[src/rtl/bcd_down_timer_if.sv]
// rtl/bcd_down_timer_if.sv - load/enable/status bundle for the BCD down-timer
interface bcd_down_timer_if #(
  parameter int DIGITS = 2
);
  logic                  load;
  logic [4*DIGITS-1:0]   load_val;
  logic                  en;
  logic [4*DIGITS-1:0]   q;
  logic                  zero;
  logic                  done;
  logic                  busy;

  modport master (
    output load, load_val, en,
    input  q, zero, done, busy
  );

  modport slave (
    input  load, load_val, en,
    output q, zero, done, busy
  );
endinterface

[src/rtl/bcd_down_timer.sv]
// rtl/bcd_down_timer.sv - multi-digit BCD down-counter with terminal-count pulse; optional BCD_DOWN_TIMER_AUTO_RELOAD_EN
module bcd_down_timer #(
  parameter int DIGITS = 2
) (
  input  logic                clk,
  input  logic                rst,
  bcd_down_timer_if.slave     bus
);
  localparam int W = 4 * DIGITS;

  // IDLE is kept only so the encoding is complete; reset goes straight to EXPIRED.
  typedef enum logic [1:0] {
    IDLE    = 2'd0,
    COUNT   = 2'd1,
    EXPIRED = 2'd2
  } state_t;

  state_t         state_q;
  logic [W-1:0]   q_q;
  logic [W-1:0]   reload_q;
  logic           zero_q;
  logic           done_q;
  logic           busy_q;

  logic [W-1:0]   clamp_d;
  logic [W-1:0]   dec_d;
  logic           borrow_d;

  // Saturate every loaded digit to 9 so q always holds legal BCD.
  always_comb begin
    clamp_d = '0;
    for (int i = 0; i < DIGITS; i++) begin
      if (bus.load_val[4*i +: 4] > 4'd9) begin
        clamp_d[4*i +: 4] = 4'd9;
      end else begin
        clamp_d[4*i +: 4] = bus.load_val[4*i +: 4];
      end
    end
  end

  // One-step BCD decrement with the borrow rippling through all digits in one cycle.
  always_comb begin
    dec_d    = q_q;
    borrow_d = 1'b1;
    for (int i = 0; i < DIGITS; i++) begin
      if (borrow_d) begin
        if (q_q[4*i +: 4] == 4'd0) begin
          dec_d[4*i +: 4] = 4'd9;
        end else begin
          dec_d[4*i +: 4] = q_q[4*i +: 4] - 4'd1;
          borrow_d        = 1'b0;
        end
      end
    end
  end

  // State machine with registered count and status flags; load beats en beats hold.
  always_ff @(posedge clk) begin
    if (!rst) begin
      state_q  <= EXPIRED;
      q_q      <= '0;
      reload_q <= '0;
      zero_q   <= 1'b1;
      done_q   <= 1'b0;
      busy_q   <= 1'b0;
    end else if (bus.load) begin
      q_q      <= clamp_d;
      reload_q <= clamp_d;
      done_q   <= 1'b0;
      if (clamp_d != '0) begin
        state_q <= COUNT;
        zero_q  <= 1'b0;
        busy_q  <= 1'b1;
      end else begin
        state_q <= EXPIRED;
        zero_q  <= 1'b1;
        busy_q  <= 1'b0;
      end
    end else if (bus.en) begin
      case (state_q)
        COUNT: begin
          q_q <= dec_d;
          // q is never zero in COUNT, so dec_d cannot underflow past 00.
          if (dec_d == '0) begin
            state_q <= EXPIRED;
            zero_q  <= 1'b1;
            done_q  <= 1'b1;
            busy_q  <= 1'b0;
          end else begin
            done_q  <= 1'b0;
          end
        end
        EXPIRED: begin
          done_q <= 1'b0;
`ifdef BCD_DOWN_TIMER_AUTO_RELOAD_EN
          // Periodic mode: restart from the last loaded value; a zero reload stays parked.
          if (reload_q != '0) begin
            q_q     <= reload_q;
            state_q <= COUNT;
            zero_q  <= 1'b0;
            busy_q  <= 1'b1;
          end
`endif
        end
        default: begin
          done_q <= 1'b0;
        end
      endcase
    end else begin
      done_q <= 1'b0;
    end
  end

  assign bus.q    = q_q;
  assign bus.zero = zero_q;
  assign bus.done = done_q;
  assign bus.busy = busy_q;
endmodule

[src/flat_wrapper.sv]
// flat-port wrapper written by rule: the top's interface ports become plain ports
module bcd_down_timer_flat 
#(
  parameter int DIGITS = 2
)
  (clk, rst, bus_load, bus_load_val, bus_en, bus_q, bus_zero, bus_done, bus_busy);
  bcd_down_timer_if #(.DIGITS(DIGITS)) bus_i ();
  input  logic clk;
  input  logic rst;
  input wire logic [$bits(bus_i.load)-1:0] bus_load;
  input wire logic [$bits(bus_i.load_val)-1:0] bus_load_val;
  input wire logic [$bits(bus_i.en)-1:0] bus_en;
  output wire logic [$bits(bus_i.q)-1:0] bus_q;
  output wire logic [$bits(bus_i.zero)-1:0] bus_zero;
  output wire logic [$bits(bus_i.done)-1:0] bus_done;
  output wire logic [$bits(bus_i.busy)-1:0] bus_busy;
  assign bus_i.load = bus_load;
  assign bus_i.load_val = bus_load_val;
  assign bus_i.en = bus_en;
  assign bus_q = bus_i.q;
  assign bus_zero = bus_i.zero;
  assign bus_done = bus_i.done;
  assign bus_busy = bus_i.busy;
  bcd_down_timer #(.DIGITS(DIGITS)) u_core (.clk(clk), .rst(rst), .bus(bus_i));
endmodule
[config.mk]
export PLATFORM = asap7
export DESIGN_NAME = bcd_down_timer_flat
export DESIGN_NICKNAME = d
export VERILOG_FILES = /design/src/rtl/bcd_down_timer_if.sv /design/src/rtl/bcd_down_timer.sv /design/src/flat_wrapper.sv
export SDC_FILE = /design/constraint.sdc
export NUM_CORES = 1
export LEC_CHECK = 0
export ABC_CLOCK_PERIOD_IN_PS = 299
export BUFFER_PORTS_ARGS = -buffer_cell BUFx4_ASAP7_75t_R
export CORE_MARGIN = 2
export CORE_UTILIZATION = 50
export CORNER = BC
export CTS_BUF_LIST = BUFx8_ASAP7_75t_R BUFx16f_ASAP7_75t_R
export CTS_CLUSTER_SIZE = 20
export DETAILED_ROUTE_END_ITERATION = 8
export PLACE_DENSITY = 0.83
export SYNTH_ARGS = -nofsm -noshare
export SYNTH_HDL_FRONTEND = slang
export SYNTH_SLANG_ARGS = --single-unit
[constraint.sdc]
# times in ps, capacitances in fF
create_clock -name clk -period 299 [get_ports clk]
set_input_delay 44.85 -clock clk [delete_from_list [all_inputs] [get_ports clk]]
set_output_delay 44.85 -clock clk [all_outputs]
set_load 1 [all_outputs]
==> results.py, run 1 <==
metrics = {
    "synthesis": {
        "synth.avg_cell_area_sq_um": 0.118,
        "synth_top_area_share_pct": 29.8,
        "synthTopCellsByArea": "DFFHQNx1, AND3x1, NAND2x1, INVx1, OR4x1",
        "synth_cell_types": 25,
        "synth_seq_cells": 11,
        "synth_nets": 103,
        "netlist_instances": 91,
        "ys_seq_area_share_pct": 29.8,
        "ys.flop_type": "DFFHQNx1",
        "synthArstFlopShare_pct": 0,
        "yosysWarnings": 1,
        "synth_area_sq_um": 10.8,
        "synth_top_area_cell": "DFFHQNx1",
    },
    "cts": {
        "cts.clk_slew.worst_paths_ps": 9,
        "cts_tree": "built",
        "cts_max_level": 1,
        "clock_latency_ps": 32,
        "hold_buffers": 0,
        "cts_sinks": 11,
        "postCtsSetupBuffers": 0,
        "cts_resized": 0,
        "clockBufferDepth": 2,
        "cts_buffers": 3,
        "cts-root-buf": "BUFx8",
    },
    "power": {
        "power_leakage_uw": 0.00855,
        "p_per_area_nw_per_um2": 12600,
        "peakVddDrop_mv": 4.14,
    },
    "worst_setup_path": {
        "crit_path_end_kind": "flop",
        "required_ps": 328,
        "slowest_stage": "DFFHQNx1",
        "cp_data_arrival_time_ps": 209,
        "worstSetupPathType": "flop to flop",
        "cpPeakStageDelay_ps": 56,
        "worstPathCellList": "AND5x2, XNOR2x2, OR4x1, AO21x1",
        "cp-start-kind": "flop",
        "cp_max_fo": 7,
    },
    "placed_design": {
        "hpwl_um": 196,
        "gp_congestion": 0.530,
        "dpl-instance-area_sq_um": 13.5,
        "pre_cts_ws_ps": 116,
        "portBuffers": 22,
    },
    "die": {
        "boundaryPins": 23,
        "die_h_um": 8.64,
        "core_sq_um": 19.6,
        "start_util_pct": 54.9,
        "dieArea_sq_um": 74.6,
        "rows": 16,
        "die_w_um": 8.64,
    },
    "sta": {
        "setup_tns_ps": 0,
        "finalCriticalPeriod_ps": 180,
        "worstMarginPinSlew_ps": 65.1,
        "relSlewSlack_pct": 79.7,
        "hold_violations": 0,
        "setup_slack_ps": 119,
        "fin_crit_sh_pct": 60.3,
        "rsz0062_at_grt": "false",
        "setup_viol": 0,
        "fin_skew_ps": 0.652,
        "max_freq_mhz": 5550,
        "drv_slew": 0,
    },
    "drt": {
        "dr.pass1.iters": 2,
        "postRouteAntennaNets": 0,
        "via_per_inst": 6.42,
        "drt_iter0_markers": 8,
        "drc": 0,
        "wl_per_cell_um": 1.69,
        "vias": 924,
        "wl_um": 243,
    },
    "finish": {
        "multi_input_area_sq_um": 6.49,
        "final_core_util_pct": 71.8,
        "fin_nets": 125,
        "antennaDiodeCount": 0,
        "drive_gt1_share_pct": 35.7,
        "nFillCells": 108,
        "syn_to_final_growth_pct": 30.8,
        "regArea_sq_um": 3.21,
        "final_area_sq_um": 14.1,
    },
    "grt": {
        "grt-ovfl-total": 0,
        "groute.usage.overall_pct": 4.02,
        "grt_max_degree": 14,
        "grt_first_pass_wirelength_um": 396,
        "grt_pass1_vias": 857,
    },
    "min_path": {
        "hold_path_class": "input port to flop",
    },
    "outcome": {
        "status": "finished, final reports clean",
    },
    "flow_run": {
        "cap_violations": 0,
    },
}
## routing by layer
| layer | track usage (%) | wire length [um] | up-vias | part of all wire, % |
|---|---|---|---|---|
| M1 | - | - | 364 | - |
| M5 | 1.90 | 11 | 0 | 4.5 |
| M6 | 0 | 0 | 0 | 0 |
| M4 | 2.95 | 37 | 13 | 15 |
| M7 | 0 | 0 | - | 0 |
| M2 | 7.83 | 87 | 472 | 36 |
| M3 | 7.15 | 107 | 75 | 44 |
## layout by cell type, fill, tap and decap left out
| master | synthesis | routed |
|---|---|---|
| AND4x1 | 1 | 1 |
| AO32x1 | 3 | 3 |
| AND2x2 | 3 | 3 |
| INVx2 | 1 | 1 |
| AND3x1 | 10 | 10 |
| INVx1 | 13 | 14 |
| OA211x2 | 3 | 3 |
| NAND2x1 | 8 | 8 |
| NOR2x1 | 3 | 3 |
| AOI211x1 | 2 | 2 |
| DFFHQNx1 | 11 | 11 |
| OA21x2 | 4 | 4 |
| OR3x1 | 3 | 3 |
| OR5x1 | 1 | 1 |
| XNOR2x2 | 2 | 2 |
| XNOR2x1 | 1 | 1 |
| OAI21x1 | 1 | 1 |
| BUFx4 | 0 | 22 |
| AOI21x1 | 3 | 3 |
| AND5x2 | 1 | 1 |
| OR3x2 | 1 | 1 |
| AND5x1 | 2 | 2 |
| AO21x1 | 4 | 4 |
| BUFx8 | 0 | 3 |
| OR4x1 | 5 | 5 |
## cell usage after synthesis, types with 2 or more instances
cell	instances
OA21x2	4
AND3x1	10
AOI211x1	2
XNOR2x2	2
OR4x1	5
AOI21x1	3
AO32x1	3
NAND2x1	8
AND2x2	3
DFFHQNx1	11
AND5x1	2
NOR2x1	3
INVx1	13
OA211x2	3
BUFx2	4
OR3x1	3
AO21x1	4
## kinds of logic after synthesis
logic type	Yosys count	synth area share (%)
flip-flops	11	29.8
XOR/XNOR	3	4.61
AND/OR/NAND/NOR	38	34.6
buffers and inverters	19	9.89
AO/OA/AOI/OAI	20	21.1
## report_power, final
part	leakage, uW	switching, uW	internal, uW	total [uW]
logic	0.00633	19.2	25.1	44.4
registers	0.00175	6.22	60.2	66.5
clock network	0.000473	20.7	46.0	66.8
## worst paths after layout
path                                                    from                        endpoint  slack [ps]  cells past startpoint
worst max-delay path            u_core.bus.q[0]$_SDFFE_PN0P_  u_core.state_q[0]$_SDFFE_PN0P_         119                      4
worst max register to register  u_core.bus.q[0]$_SDFFE_PN0P_  u_core.state_q[0]$_SDFFE_PN0P_         119                      4
worst min-delay path                         bus_load_val[3]    u_core.bus.q[3]$_SDFFE_PN0P_          37                      3
worst min register to register  u_core.bus.q[3]$_SDFFE_PN0P_    u_core.bus.q[3]$_SDFFE_PN0P_          48                      1
## layout make-up
type | count | share of cell area, %
inverters | 14 | 4.46
repair buffers | 22 | 16.0
multi-input cells | 61 | 46.1
clock buffers | 3 | 3.73
clock inverters | 1 | 0.311
flip-flops and latches | 11 | 22.8
well taps | 32 | 6.63
## per-stage QoR
step	cells	hold slack, ps	power (uW)
floorplan	91	43.7	97.9
global placement	140	45.6	112
detailed placement	140	46.2	112
CTS	144	36.7	178
global route	144	38.0	182
finish	144	37.2	178
## worst max-delay path, delay by kind of cell (launching register included)
family | cells | cell delay (ps)
AOI/OAI and AO/OA | 1 | 20
DFF | 1 | 56
and+or+nand+nor | 2 | 73
xor gates and xnor gates | 1 | 27
## sequential cells by signal, indices dropped and copies added, names as in the netlist
register,cells
u_core.bus.q,8
u_core.bus.zero,1
u_core.state_q,1
u_core.bus.done,1
Power figures use the tool's default switching activity.
==> inputs of run 2 (changes only) <==
Settings changed: ABC_AREA set to 1, ABC_CLOCK_PERIOD_IN_PS 299 to 170, PLACE_DENSITY 0.83 to 0.82.
Clock period 299 ps to 170 ps, I/O delays scaled along.
==> run 2 against run 1 <==
Count of clock-buffer cells in the layout did not move. Maximum frequency up 11%. Clock power grew 78%. Sequential power is 76% higher. Clock skew increased by 0.081 ps. Routed wire length is 15% higher. Non-clock buffer count up 4. Setup slack got worse by 110 ps. Die area up 9.2%. Critical endpoint unchanged. Critical path depth up 3.
==> results.py, run 2 <==
metrics = {
    "finish": {
        "mostFrequentLayoutCell": "INVx1",
        "fin_nets": 156,
        "syn_to_final_growth_pct": 32.0,
        "final_cell_mix": "INVx1, BUFx4, AOI21x1",
        "antennaDiodeCount": 0,
        "drive_gt1_share_pct": 39.9,
        "final_area_sq_um": 16.7,
        "largest_register_ffs": 8,
    },
    "grt": {
        "grt.m2_usage_pct": 8.39,
        "busiest_layer": "M3",
        "grt-ovfl-total": 0,
        "grt_first_pass_wirelength_um": 452,
        "grt_pass1_vias": 1035,
        "grt_max_degree": 9,
        "groute.usage.overall_pct": 4.38,
        "use_m4_pct": 2.52,
        "grt_use_m3_pct": 8.64,
    },
    "power": {
        "combPwrFrac_pct": 34.4,
        "clockPowerShare_pct": 33.1,
        "power_leakage_uw": 0.00984,
        "peakVddDrop_mv": 8.23,
        "power_uw": 361,
        "swShare_pct": 32.3,
        "switchingPower_uw": 117,
        "p_int_uw": 244,
        "p_seq_share_pct": 32.5,
        "p_per_area_nw_per_um2": 21700,
    },
    "die": {
        "die_w_um": 9.03,
        "dieArea_sq_um": 81.5,
        "die_h_um": 9.03,
        "core_sq_um": 24.1,
        "rows": 18,
        "start_util_pct": 52.3,
        "boundaryPins": 23,
    },
    "sta": {
        "setup_tns_ps": 0,
        "hold_violations": 0,
        "worstMarginPinSlew_ps": 42.6,
        "setup_viol": 0,
        "finalHoldWorstSlack_ps": 8.25,
        "rsz0062_at_grt": "false",
        "relSlewSlack_pct": 86.7,
        "fin_crit_sh_pct": 95.3,
        "finalCriticalPeriod_ps": 162,
        "drv_slew": 0,
        "max_freq_mhz": 6170,
        "fin_skew_ps": 0.733,
    },
    "worst_setup_path": {
        "required_ps": 193,
        "r2r_setup_slack_ps": 8,
        "worstReg2RegEnd": "u_core.state_q[0]$_SDFFE_PN0P_",
        "cp-startpoint": "u_core.bus.q[2]$_SDFFE_PN0P_",
        "r2r-start": "u_core.bus.q[2]$_SDFFE_PN0P_",
        "worstSetupPathType": "flop to flop",
        "crit_path_end_kind": "flop",
        "cp_data_arrival_time_ps": 185,
        "r2r.worst_path.cells": 7,
        "endpoint": "u_core.state_q[0]$_SDFFE_PN0P_",
        "cp_max_fo": 6,
        "cp-start-kind": "flop",
    },
    "synthesis": {
        "synth_area_sq_um": 12.6,
        "synth_top_area_share_pct": 25.4,
        "synth_cell_types": 25,
        "synth_top_area_cell": "DFFHQNx1",
        "synth_seq_cells": 11,
        "ys_seq_area_share_pct": 25.4,
        "yosysWarnings": 1,
        "ys.flop_type": "DFFHQNx1",
        "synth_nets": 127,
        "synthArstFlopShare_pct": 0,
        "netlist_instances": 115,
        "yosysMostFrequentCell": "INVx1",
        "yosys-top-cells-count": "INVx1, AOI21x1, DFFHQNx1, NOR2x1, OA21x2",
        "synth.avg_cell_area_sq_um": 0.110,
        "synthTopCellsByArea": "DFFHQNx1, AOI21x1, INVx1, OA21x2, NOR2x1",
    },
    "drt": {
        "postRouteAntennaNets": 0,
        "dr.pass1.iters": 2,
        "vias": 1079,
        "dr_wl_m4_um": 35,
        "drt-m2-wl_um": 98,
        "via_per_inst": 6.03,
        "drt_iter0_markers": 23,
        "wl_per_cell_um": 1.56,
        "drc": 0,
        "dr_wl_m3_um": 132,
        "wl_um": 280,
    },
    "cts": {
        "cts_buffers": 3,
        "clockBufferDepth": 2,
        "cts_tree": "built",
        "hold_buffers": 0,
        "clock_latency_ps": 32,
        "cts-root-buf": "BUFx8",
        "cts_sinks": 11,
        "cts_max_level": 1,
        "cts.clk_slew.worst_paths_ps": 9,
    },
    "placed_design": {
        "gp_congestion": 0.522,
        "hpwl_um": 232,
        "portBuffers": 22,
        "dpl-instance-area_sq_um": 16.1,
    },
    "min_path": {
        "hold_path_class": "input port to flop",
    },
    "outcome": {
        "status": "finished, final reports clean",
    },
    "flow_run": {
        "cap_violations": 0,
    },
}
## run 2: layout make-up
type                    count  area (sq um)
clock inverters             1        0.0437
repair buffers             26          2.60
flip-flops and latches     11          3.22
inverters                  29          1.43
fillers                   115          7.48
clock buffers               3         0.525
multi-input cells          73          7.80
well taps                  36          1.05
## run 2: worst min-delay path by stage
stage	start	to	slack (ps)	cells after the start
6_report	rst	u_core.bus.zero$_SDFFE_PN1P_	8	2
5_1_grt	rst	u_core.bus.zero$_SDFFE_PN1P_	9	2
4_1_cts	rst	u_core.bus.zero$_SDFFE_PN1P_	8	2
3_5_place_dp	rst	u_core.bus.zero$_SDFFE_PN1P_	43	2
3_3_place_gp	rst	u_core.bus.zero$_SDFFE_PN1P_	42	2
2_1_floorplan	rst	u_core.bus.zero$_SDFFE_PN1P_	39	2
## run 2: power groups by stage
stage,logic [uW],registers [uW],clock network [uW]
after CTS,124,117,120
final,124,117,119
after global routing,129,118,124
after floorplan,88.8,119,0
after detailed placement,124,119,0
after global placement,123,119,0
## run 2: cells by family after synthesis
family	count (synthesis)	synth area share (%)
compound gates	40	34.8
buf+inv	31	12.8
simple gates	33	27.0
flops	11	25.4
## run 2: repair_timing
| action | CTS | global route |
|---|---|---|
| setup buffers | 0 | 0 |
| gates resized for setup | 0 | 1 |
| endpoints found under the setup margin | 0 | 1 |
## run 2: through the flow
stage | utilization (%) | instances | setup slack (ps)
finish | 69.0 | 179 | 8.00
global route | 69.0 | 179 | 0.504
CTS | 69.0 | 179 | 7.43
detailed placement | 66.6 | 175 | 5.48
global placement | 66.6 | 175 | 6.55
floorplan | - | 115 | 10.9
## run 2: worst max-delay path, stage by stage, from the launching register on
cell and delay, ps:
DFFHQNx2 49, NAND2x2 19, NOR2x2 19, AOI21x1 17, NOR2x1 16, AOI21x1 11
OAI21x1 9, AOI21x1 9
## run 2: metal layers
layer / vias to the layer above / share of wire, %
M1: 434 / -
M2: 560 / 35
M3: 70 / 47
M4: 15 / 13
M5: 0 / 5.0
M6: 0 / 0
M7: - / 0
==> inputs of run 3 (changes only) <==
--- a/config.mk
+++ b/config.mk
@@ -7,5 +7,5 @@
 export LEC_CHECK = 0
 export ABC_AREA = 1
-export ABC_CLOCK_PERIOD_IN_PS = 170
+export ABC_CLOCK_PERIOD_IN_PS = 190
 export BUFFER_PORTS_ARGS = -buffer_cell BUFx4_ASAP7_75t_R
 export CORE_MARGIN = 2
==> constraint.sdc (replaced) <==
# times in ps, capacitances in fF
create_clock -name clk -period 190 [get_ports clk]
set_input_delay 38 -clock clk [delete_from_list [all_inputs] [get_ports clk]]
set_output_delay 38 -clock clk [all_outputs]
set_load 1 [all_outputs]
==> run 3 against run 2 <==
Routed wire length fell by 4.6%. Largest cell class unchanged. Power fell by 12%. Flip-flop and latch count unchanged. Non-clock buffer count down 4. Utilization fell by 1.5 points. Sequential share of layout area up 0.34 points. Via count shrank 8.0%. Worst hold slack better by 12 ps. Sequential power shrank 9%. Final area fell by 2.2%. Clock power is 10% lower. Highest routed layer unchanged. Combinational power shrank 15%.
==> results.py, run 3 (synthesized netlist as in run 2, its figures left out) <==
metrics = {
    "outcome": {
        "status": "finished, final reports clean",
    },
    "die": {
        "start_util_pct": 52.3,
        "die_w_um": 9.03,
        "rows": 18,
        "die_h_um": 9.03,
        "boundaryPins": 23,
        "core_sq_um": 24.1,
        "dieArea_sq_um": 81.5,
    },
    "grt": {
        "grt_max_degree": 13,
        "grt-ovfl-total": 0,
        "grt_pass1_vias": 1004,
        "grt_first_pass_wirelength_um": 448,
        "groute.usage.overall_pct": 4.42,
    },
    "worst_setup_path": {
        "cp_data_arrival_time_ps": 129,
        "cp_num_buf_inv": 2,
        "cp_top_family": "flip-flops",
        "required_ps": 152,
        "worstSetupPathType": "flop to output pin",
        "cpPeakStageDelay_ps": 52,
        "crit_path_end_kind": "output pin",
        "r2r-start": "u_core.bus.q[4]$_SDFFE_PN0P_",
        "cp_max_fo": 4,
        "worstPathCellList": "INVx1, BUFx4",
        "slowest_stage": "DFFHQNx1",
        "cp-startpoint": "u_core.bus.q[5]$_SDFFE_PN0P_",
        "cp-start-kind": "flop",
    },
    "finish": {
        "syn_to_final_growth_pct": 29.1,
        "drive_gt1_share_pct": 37.4,
        "nFillCells": 139,
        "largest_register_ffs": 8,
        "final_cell_mix": "INVx1, BUFx4, AOI21x1, DFFHQNx1, NOR2x1",
        "mostFrequentLayoutCell": "INVx1",
        "antennaDiodeCount": 0,
        "fin_nets": 152,
    },
    "drt": {
        "drt-m2-wl_um": 102,
        "dr_wl_m3_um": 116,
        "postRouteAntennaNets": 0,
        "drc": 0,
        "vias": 993,
        "via_per_inst": 5.67,
        "dr.pass1.iters": 2,
        "wl_um": 267,
        "drt_iter0_markers": 17,
        "wl_per_cell_um": 1.53,
        "dr_wl_m4_um": 30,
        "routed.top_layer": "M5",
    },
    "cts": {
        "cts_buffers": 3,
        "hold_buffers": 0,
        "clockBufferDepth": 2,
        "cts_sinks": 11,
        "cts_max_level": 1,
        "cts_resized": 0,
        "postCtsSetupBuffers": 0,
        "cts_tree": "built",
        "clock_latency_ps": 33,
        "cts.clk_slew.worst_paths_ps": 9,
        "cts-root-buf": "BUFx8",
    },
    "power": {
        "p_per_area_nw_per_um2": 19500,
        "power_leakage_uw": 0.00949,
        "peakVddDrop_mv": 8.07,
    },
    "sta": {
        "rsz0062_at_grt": "false",
        "fin_skew_ps": 1.07,
        "max_freq_mhz": 6000,
        "finalHoldWorstSlack_ps": 20.5,
        "setup_tns_ps": 0,
        "relSlewSlack_pct": 83.5,
        "hold_violations": 0,
        "drv_slew": 0,
        "fin_crit_sh_pct": 87.7,
        "worstMarginPinSlew_ps": 52.8,
        "finalCriticalPeriod_ps": 167,
        "setup_viol": 0,
    },
    "placed_design": {
        "gp_congestion": 0.492,
        "hpwl_um": 227,
        "portBuffers": 22,
    },
    "min_path": {
        "min_from": "rst",
        "hold_path_class": "input port to flop",
    },
    "flow_run": {
        "cap_violations": 0,
    },
}
==> run 3: changes by cell type in the layout (fill, tap and decap cells not counted) <==
cell | before | now
DFFHQNx2 | 1 | 0
DFFHQNx1 | 10 | 11
BUFx3 | 4 | 0
==> run 3: final timing paths <==
kind / depth (start not counted) / to / slack, ps
setup reg to reg: 7 / u_core.state_q[0]$_SDFFE_PN0P_ / 24
hold reg to reg: 3 / u_core.state_q[0]$_SDFFE_PN0P_ / 48
hold / removal: 2 / u_core.bus.zero$_SDFFE_PN1P_ / 20
setup / recovery: 2 / bus_q[5] / 23
==> run 3: through the flow <==
stage | util [%] | total power, uW | instances | setup slack [ps] | cell area [sq um]
after CTS | 67.5 | 319 | 175 | 22.6 | 16.3
after global placement | 65.2 | 213 | 171 | 22.2 | 15.7
after global routing | 67.5 | 328 | 175 | 17.9 | 16.3
after floorplan | - | 186 | 115 | 30.9 | 12.6
final | 67.5 | 318 | 175 | 23.3 | 16.3
after detailed placement | 65.2 | 214 | 171 | 22.1 | 15.7
==> run 3: layer usage <==
metal | up-vias | GRT usage, %
M3 | 59 | 8.09
M7 | - | 0
M5 | 0 | 2.50
M1 | 426 | -
M2 | 488 | 8.82
M6 | 0 | 0
M4 | 20 | 2.36
==> run 3: final cells by class <==
cell class                      instances  area, sq um  area share [%]
Clock buffer                            3        0.525            3.22
Clock inverter                          1       0.0437           0.268
Inverter                               29         1.43            8.77
Multi-Input combinational cell         73         7.80            47.9
Sequential cell                        11         3.21            19.7
Tap cell                               36         1.05            6.44
Timing Repair Buffer                   22         2.25            13.8
==> run 3: where the power goes <==
part,switching [uW],internal (uW),leakage [uW],total (uW)
combinational,57.8,47.8,0.00726,106
sequential,10.4,95.4,0.00175,106
clock,34.5,72.5,0.000473,107
total,103,216,0.00949,318
